[src/rtl/celda_media_serial.sv]
// Bit-serial MSB-first divisible-by-3 cell: scans WIDTH bits carrying a mod-3 residue, drives f_mid.
// Optional macro CELDA_MEDIA_ABORT_EN adds an abort input that cancels a running scan.
module celda_media_serial #(
  parameter int WIDTH = 8
) (
  input  logic             clk,
  input  logic             rst_n,
`ifdef CELDA_MEDIA_ABORT_EN
  input  logic             abort,
`endif
  input  logic             start,
  input  logic [WIDTH-1:0] data_in,
  output logic             ready,
  output logic             busy,
  output logic             f_mid,
  output logic             f_mid_valid
);

  localparam int CW = $clog2(WIDTH + 1);

  typedef enum logic {IDLE, SCAN} state_t;

  state_t           state_reg, state_next;
  logic [WIDTH-1:0] shift_reg, shift_next;
  logic [1:0]       residue_reg, residue_next;
  logic [CW-1:0]    count_reg, count_next;
  logic             f_mid_reg, f_mid_next;
  logic             valid_reg, valid_next;
  logic             abort_req;

`ifdef CELDA_MEDIA_ABORT_EN
  assign abort_req = abort;
`else
  assign abort_req = 1'b0;
`endif

  // (2*r + b) mod 3 over the legal residues 0..2; code 3 never occurs.
  function automatic logic [1:0] residue_step(input logic [1:0] r, input logic b);
    case ({r, b})
      3'b000:  residue_step = 2'd0;
      3'b001:  residue_step = 2'd1;
      3'b010:  residue_step = 2'd2;
      3'b011:  residue_step = 2'd0;
      3'b100:  residue_step = 2'd1;
      3'b101:  residue_step = 2'd2;
      default: residue_step = 2'd0;
    endcase
  endfunction

  always_ff @(posedge clk) begin
    if (!rst_n) begin
      state_reg   <= IDLE;
      shift_reg   <= '0;
      residue_reg <= '0;
      count_reg   <= '0;
      f_mid_reg   <= 1'b0;
      valid_reg   <= 1'b0;
    end else begin
      state_reg   <= state_next;
      shift_reg   <= shift_next;
      residue_reg <= residue_next;
      count_reg   <= count_next;
      f_mid_reg   <= f_mid_next;
      valid_reg   <= valid_next;
    end
  end

  always_comb begin
    state_next   = state_reg;
    shift_next   = shift_reg;
    residue_next = residue_reg;
    count_next   = count_reg;
    f_mid_next   = f_mid_reg;
    valid_next   = 1'b0;
    case (state_reg)
      IDLE: begin
        if (start) begin
          shift_next   = data_in;
          residue_next = 2'd0;
          count_next   = CW'(WIDTH);
          state_next   = SCAN;
        end
      end
      SCAN: begin
        // Abort outranks completion: f_mid keeps its last published value.
        if (abort_req) begin
          count_next = '0;
          state_next = IDLE;
        end else begin
          residue_next = residue_step(residue_reg, shift_reg[WIDTH-1]);
          shift_next   = {shift_reg[WIDTH-2:0], 1'b0};
          count_next   = count_reg - CW'(1);
          if (count_reg == CW'(1)) begin
            f_mid_next = (residue_next == 2'd0);
            valid_next = 1'b1;
            state_next = IDLE;
          end
        end
      end
      default: state_next = IDLE;
    endcase
  end

  assign ready       = (state_reg == IDLE);
  assign busy        = (state_reg != IDLE);
  assign f_mid       = f_mid_reg;
  assign f_mid_valid = valid_reg;

endmodule

[config.mk]
export PLATFORM = asap7
export DESIGN_NAME = celda_media_serial
export DESIGN_NICKNAME = d
export VERILOG_FILES = /design/src/rtl/celda_media_serial.sv
export SDC_FILE = /design/constraint.sdc
export NUM_CORES = 1
export LEC_CHECK = 0
export BUFFER_PORTS_ARGS = -buffer_cell BUFx3_ASAP7_75t_R
export CORE_ASPECT_RATIO = 0.7
export CORE_MARGIN = 1
export CORE_UTILIZATION = 23
export CORNER = WC
export DETAILED_ROUTE_END_ITERATION = 16
export HOLD_SLACK_MARGIN = 12.0
export PLACE_DENSITY_LB_ADDON = 0.3
export SYNTH_ARGS = -nofsm -noshare
export SYNTH_HDL_FRONTEND = slang
export SYNTH_SLANG_ARGS = --single-unit
[constraint.sdc]
# times in ps, capacitances in fF
create_clock -name clk -period 339 [get_ports clk]
set_clock_uncertainty 20 [all_clocks]
set_input_delay 67.8 -clock clk [delete_from_list [all_inputs] [get_ports clk]]
set_output_delay 67.8 -clock clk [all_outputs]
set_load 10 [all_outputs]
# After elaboration in Yosys (flattened, before gate mapping)
# Index checks and enable logic that the tools add are counted.
# W data, S select, Z words.
# word_totals
n_memories	0
in_bits	11
word_cells	31
romBits	0
reg_bits	17
output_inout_bits	4
latchBits	0
ram_bits	0
# op_classes
add_sub_neg	1
div_mod_pow	0
n_eq_ne	6
bitwise_logic	1
shifts	0
muxes	12
order_cmp	0
mul	0
reduce_logical	5
# op_table
operator	n
$pmux W8 S2	1
$mux W8	1
$pmux W2 S2	2
$pmux W4 S2	1
$eq A3 B3 Y1 const B	2
$eq A4 B1 Y1 const B	1
$mux W2	2
$mux W4	1
$reduce_and A2 Y1	2
$reduce_or A2 Y1	2
$sub A4 B1 Y4 const B	1
$eq A3 B1 Y1 const B	1
$eq A3 B2 Y1 const B	1
$mux W1	3
$logic_not A2 Y1	1
$ne A2 B2 Y1 const B	1
$pmux W1 S2	1
$not A1 Y1	1

# Logic depth before layout (Yosys ltp)
# Gate-level depths: netlist of the first run.
# logic_depth
depth_word	5
ltp_mapped	6
depth_no_buf	4

# Worst setup path before layout of the first run
# Ideal clock, no wire load.
# synth_timing
path_kind	register to register
start	register state_reg (netlist: busy)
end	register count_reg[1]
path_buffers	1
t_arrival_ps	387.7
period_less_slack_ps	435.8
required_ps	290.9
slack_ps	-96.8
path_stages_with_launch	6
setup_ps	28.1
cell_sequence	DFFHQNx1 INVx2 BUFx3 OR3x1 OAI21x1 AND2x2
# synth_between
elab_chain_cells	2
word_cells_on_any_way	3
cone_classes	1 x eq/ne; 1 x mux; 1 x bitwise
# synth_rtl
item	line_no	rtl
start, declared	23	state_t state_reg, state_next;
start signal, assigned	59	state_reg <= state_next;
$not A1 Y1	--	
$pmux W4 S2 or $ne A2 B2 Y1 (tied branches)	--	
end signal, assigned	62	count_reg <= count_next;
end, declared	26	logic [CW-1:0] count_reg, count_next;
# Several ways; a longest one is shown, not always the timed one.
# A chain may end at the register's enable or synchronous reset.

# Worst setup path after layout of the first run
# layout_timing
start	register state_reg (netlist: busy)
end	output ready
# layout_between
elab_chain_cells	1
# layout_rtl
item	line_no	rtl
$not A1 Y1	--	
end, declared	13	output logic ready,
# No other way between the ends.

==> results of run 1 <==
-- logic make-up (layout without fill, tap and decap cells) --
logic type | Yosys count | in the layout | synth area share, %
simple gates | 32 | 32 | 22.14
xor+xnor | 4 | 4 | 4.798
flops | 17 | 17 | 37.08
buf+inv | 27 | 39 | 15.81
compound gates | 25 | 25 | 20.17
-- layout by cell type (no fill, tap or decap), drive strengths merged --
cell	count
DFFHQN	17
AND4	1
AO21	5
OA21	5
AOI21	2
OAI21	2
XNOR2	2
NOR2	3
BUF	25
NAND2	9
OR3	4
XOR2	2
AND2	7
INV	14
AND3	7
OA211	11
AND5	1
-- power breakdown --
part / internal (mW) / switching, mW / total (mW)
registers: 0.0508 / 0.00322 / 0.0541
clock network: 0.0168 / 0.0152 / 0.0320
logic: 0.0162 / 0.0118 / 0.0282
-- critical path, cell delays in order, from the launching register on --
cell	delay, ps
DFFHQNx2	117
BUFx6f	40
BUFx12f	29
-- synthesized netlist by cell type --
cell type / instances
AND5x1: 1
AND2x4: 2
OA21x2: 5
NOR2x1: 3
BUFx6f: 2
INVx2: 1
XNOR2x2: 2
OA211x2: 11
BUFx2: 8
BUFx3: 1
BUFx12f: 2
OAI21x1: 2
AND2x2: 5
AOI21x1: 2
XOR2x2: 2
INVx1: 13
NAND2x1: 9
AND4x1: 1
AND3x1: 7
DFFHQNx1: 17
OR3x1: 4
AO21x1: 5
-- what timing repair did --
| item | 4_1_cts | 5_1_grt |
|---|---|---|
| setup buffers | 3 | 0 |
| resized for setup | 6 | 5 |
| setup endpoints to repair | 2 | 6 |
-- metrics by stage --
step	power, mW	hold slack (ps)	instance area (um^2)
after floorplan	0.08086	91.01	13.81
after global placement	0.08078	92.00	14.97
after detailed placement	0.08100	93.78	14.97
after CTS	0.1133	16.59	15.80
after global routing	0.1174	17.29	16.11
final	0.1142	19.43	16.11
-- how the worst max path moves through the flow --
stage / to / slack (ps) / cells past startpoint
5_1_grt: ready / -13 / 2
2_1_floorplan: f_mid / -17 / 4
6_report: ready / -3 / 2
4_1_cts: ready / -9 / 2
3_5_place_dp: f_mid / 28 / 4
3_3_place_gp: residue_reg[1] / 32 / 4
-- cell type report --
cell class                      instances  area [um^2]
Fill cell                             258        40.23
Multi-Input combinational cell         61        6.474
Clock buffer                            4       0.4228
Sequential cell                        17        4.972
Tap cell                               46        1.341
Inverter                               14       0.6561
Timing Repair Buffer                   21        2.245
-- per-layer routing --
layer  wire length (um)  vias up  track usage, %
M1                    -      363               -
M2                   99      446           6.833
M3                   99       38           5.507
M4                   10       13           1.163
M5                   14        0           1.782
M6                    0        0               0
M7                    0        -               0
==> out/qor.txt, run 1 <==
origin of the worst setup path - busy
final wirelength - 223 um
first-pass GRT wire length - 365 um
non-filler cells, final - 163
die span in x - 11.11 um
largest net degree at the start of global routing - 18
flop2flop setup slack - 0.5 ps
Worst slew margin - 71.39%
CTS hold repair buffers - 0
CP Max Fanout - 3
Avg Vias per Cell - 5.276
Final ANT Viol Nets - 0
Final GP Congestion - 0.4912
PwrDens - 7088 nW/um^2
vias in the first global route - 852
Syn. warnings - 1
failing checks - setup timing
via count - 860
row cnt - 23
Hold Path Depth - 2
Gate Count Post-Synth - 105
Yosys top cell by area - DFFHQNx1
Max VDD drop - 1.789 mV
die height - 8.378 um
Hold Fails Final Rpt - 0
Final #Nets - 129
crit path kind - reg2out
synthesized flop and latch total - 17
Setup Total Neg Slack - -3.332 ps
max frequency - 2921 MHz
HPWL after detailed placement - 154.2 um
placed cells - 156
crit path capture type - output pin
Initial Utilization - 23.73%
share of cells above drive strength 1 - 47.01%
synth unique cells - 22
H-tree depth - 1
CP arrival - 255 ps
Clock Tree Root - BUFx2
hold_sp - rst_n
syn_nets - 116
final setup violation count - 1
Ant. Diodes - 0
Worst EP required - 251 ps
Final min period - 342.3 ps
sequential fraction of the synthesis area - 37.08%
cts bufs inserted - 3
core area - 56.34 um^2
clock slew at reported path FFs - 50 ps
Clock Tree Buf Depth - 2
GRT Total Usage - 3.098%
die area - 93.10 um^2
DRC - 0
Leak - 196.2 nW
area grow syn2layout - 20.50%
RSZ-0062 raised after global routing - true
port bufs - 14
Final Max Slew Viols - 0
Ports - 15
final worst slack - -3.332 ps
final core occ - 28.60%
depth of the most critical reg-to-reg path - 5
Worst-Skew Late Latency - 67 ps
first-pass iteration count of the detailed router - 2
max FFs per register - 8
Starting DRT DRC Count - 6
max-cap violations - 0
Tcrit/Tclk final - 101.0%
r2r endpoint - shift_reg[3]
Avg Cell Area, Syn - 0.1273 um^2
Hold EP - busy
pre-CTS setup slack - 27.64 ps
CTS tree - done
r2r startpoint - busy
cell area after synthesis - 13.37 um^2
Min-Delay Path Class - in2reg
Worst-Margin Slew - 91.55 ps
CTS Sinks - 17
status - finished with violations
Yosys top cell area share - 37.08%
Wirelength per Cell - 1.368 um
main area contributors after synthesis - DFFHQNx1 37%, OA211x2 9.6%, NAND2x1 5.9%
Worst setup SP type - flip-flop
total gr overflow - 0
(Power assumes the default switching activity.)
==> run 2, diff against run 1 <==
--- a/config.mk
+++ b/config.mk
@@ -12,7 +12,6 @@
 export CORNER = WC
 export DETAILED_ROUTE_END_ITERATION = 16
 export HOLD_SLACK_MARGIN = 12.0
-export PLACE_DENSITY_LB_ADDON = 0.3
 export SYNTH_ARGS = -nofsm -noshare
 export SYNTH_HDL_FRONTEND = slang
 export SYNTH_SLANG_ARGS = --single-unit
==> out/qor.txt, run 2 (synthesis results as in run 1) <==
status - completed
Min-Delay Path Class - in2reg
CTS Sinks - 17
HPWL after detailed placement - 170.9 um
CTS hold repair buffers - 0
final setup violation count - 0
max-cap violations - 0
Ports - 15
clock slew at reported path FFs - 45 ps
Final ANT Viol Nets - 0
r2r startpoint - busy
die span in x - 11.11 um
via count - 877
Clock Tree Buf Depth - 2
first-pass GRT wire length - 379 um
die area - 93.10 um^2
Power Total - 105.1 uW
CP arrival - 243 ps
vias in the first global route - 839
H-tree depth - 1
Tcrit/Tclk final - 97.69%
Final Max Slew Viols - 0
cts bufs inserted - 3
Final #Nets - 131
non-filler cells, final - 165
Wirelength per Cell - 1.370 um
GRT Total Usage - 3.120%
Initial Utilization - 23.73%
DRC - 0
Final GP Congestion - 0.5315
core area - 56.34 um^2
PwrDens - 6621 nW/um^2
row cnt - 23
crit path kind - reg2out
final wirelength - 226 um
Setup Total Neg Slack - 0 ps
die height - 8.378 um
Worst slew margin - 71.80%
total gr overflow - 0
share of cells above drive strength 1 - 47.90%
crit path capture type - output pin
largest net degree at the start of global routing - 18
Worst setup SP type - flip-flop
hold_sp - rst_n
Max VDD drop - 1.693 mV
commonest non-fill, non-tap cell in the layout - DFFHQNx1
placed cells - 157
RSZ-0062 raised after global routing - true
Clock Tree Root - BUFx2
most frequent cells in the layout - 16 x DFFHQNx1, 14 x BUFx3, 13 x INVx1
CP Max Fanout - 4
origin of the worst setup path - busy
Final min period - 331.2 ps
pre-CTS setup slack - 10.64 ps
Ant. Diodes - 0
Avg Vias per Cell - 5.315
max FFs per register - 8
Worst-Skew Late Latency - 65 ps
area grow syn2layout - 18.76%
final worst slack - 7.840 ps
Leak - 189.2 nW
Worst EP required - 251 ps
first-pass iteration count of the detailed router - 3
Starting DRT DRC Count - 21
CTS tree - done
Hold Fails Final Rpt - 0
port bufs - 14
Worst-Margin Slew - 90.23 ps
max frequency - 3020 MHz
## run 2: changes by cell type in the layout (fill, tap and decap cells not counted)
cell / previous run / this run
BUFx6f: 2 / 1
BUFx12f: 2 / 1
BUFx10: 1 / 0
BUFx2: 7 / 11
BUFx3: 13 / 14
## run 2: per-stage QoR
| stage | instance area [um^2] | hold slack [ps] | utilization, % |
|---|---|---|---|
| after global placement | 15.03 | 92.70 | 26.68 |
| after global routing | 15.88 | 20.07 | 28.18 |
| after detailed placement | 15.03 | 93.34 | 26.68 |
| after floorplan | 13.81 | 91.01 | - |
| final | 15.88 | 23.53 | 28.18 |
| after CTS | 15.59 | 19.27 | 27.67 |
## run 2: power by group
| group | internal, mW | total (mW) | switching (mW) |
|---|---|---|---|
| logic | 0.0156 | 0.0273 | 0.0116 |
| registers | 0.0508 | 0.0542 | 0.00328 |
| clock network | 0.00934 | 0.0236 | 0.0143 |
| total | 0.0758 | 0.105 | 0.0291 |
## run 2: cell type report
cell class	instances	area [um^2]
fill	249	40.46
multi-input combinational	61	6.474
sequential	17	4.972
timing repair buffer	23	2.143
tap	46	1.341
inverter	14	0.6561
clock buffer	4	0.2916
## run 2: worst paths after layout
check,end,slack [ps],cells past startpoint
max,busy,8,2
min,busy,24,2
max reg2reg,count_reg[1],9,6
min reg2reg,shift_reg[3],90,2
## run 2: layer usage
layer	track usage [%]	vias up	routed length, um	share of wire (%)
M1	-	367	-	-
M2	7.173	466	92	41
M3	5.646	38	102	45
M4	1.896	6	26	12
M5	0.5157	0	4	1.8
M6	0	0	0	0
M7	0	-	0	0
## run 2: what timing repair did
item | in CTS | in global routing
resized for setup | 4 | 0
setup buffers | 2 | 3
setup endpoints to repair | 2 | 1
## run 2: critical path, cell delays in order (launching register included)
cell,delay [ps]
DFFHQNx2,117
INVx4,26
BUFx12f,33
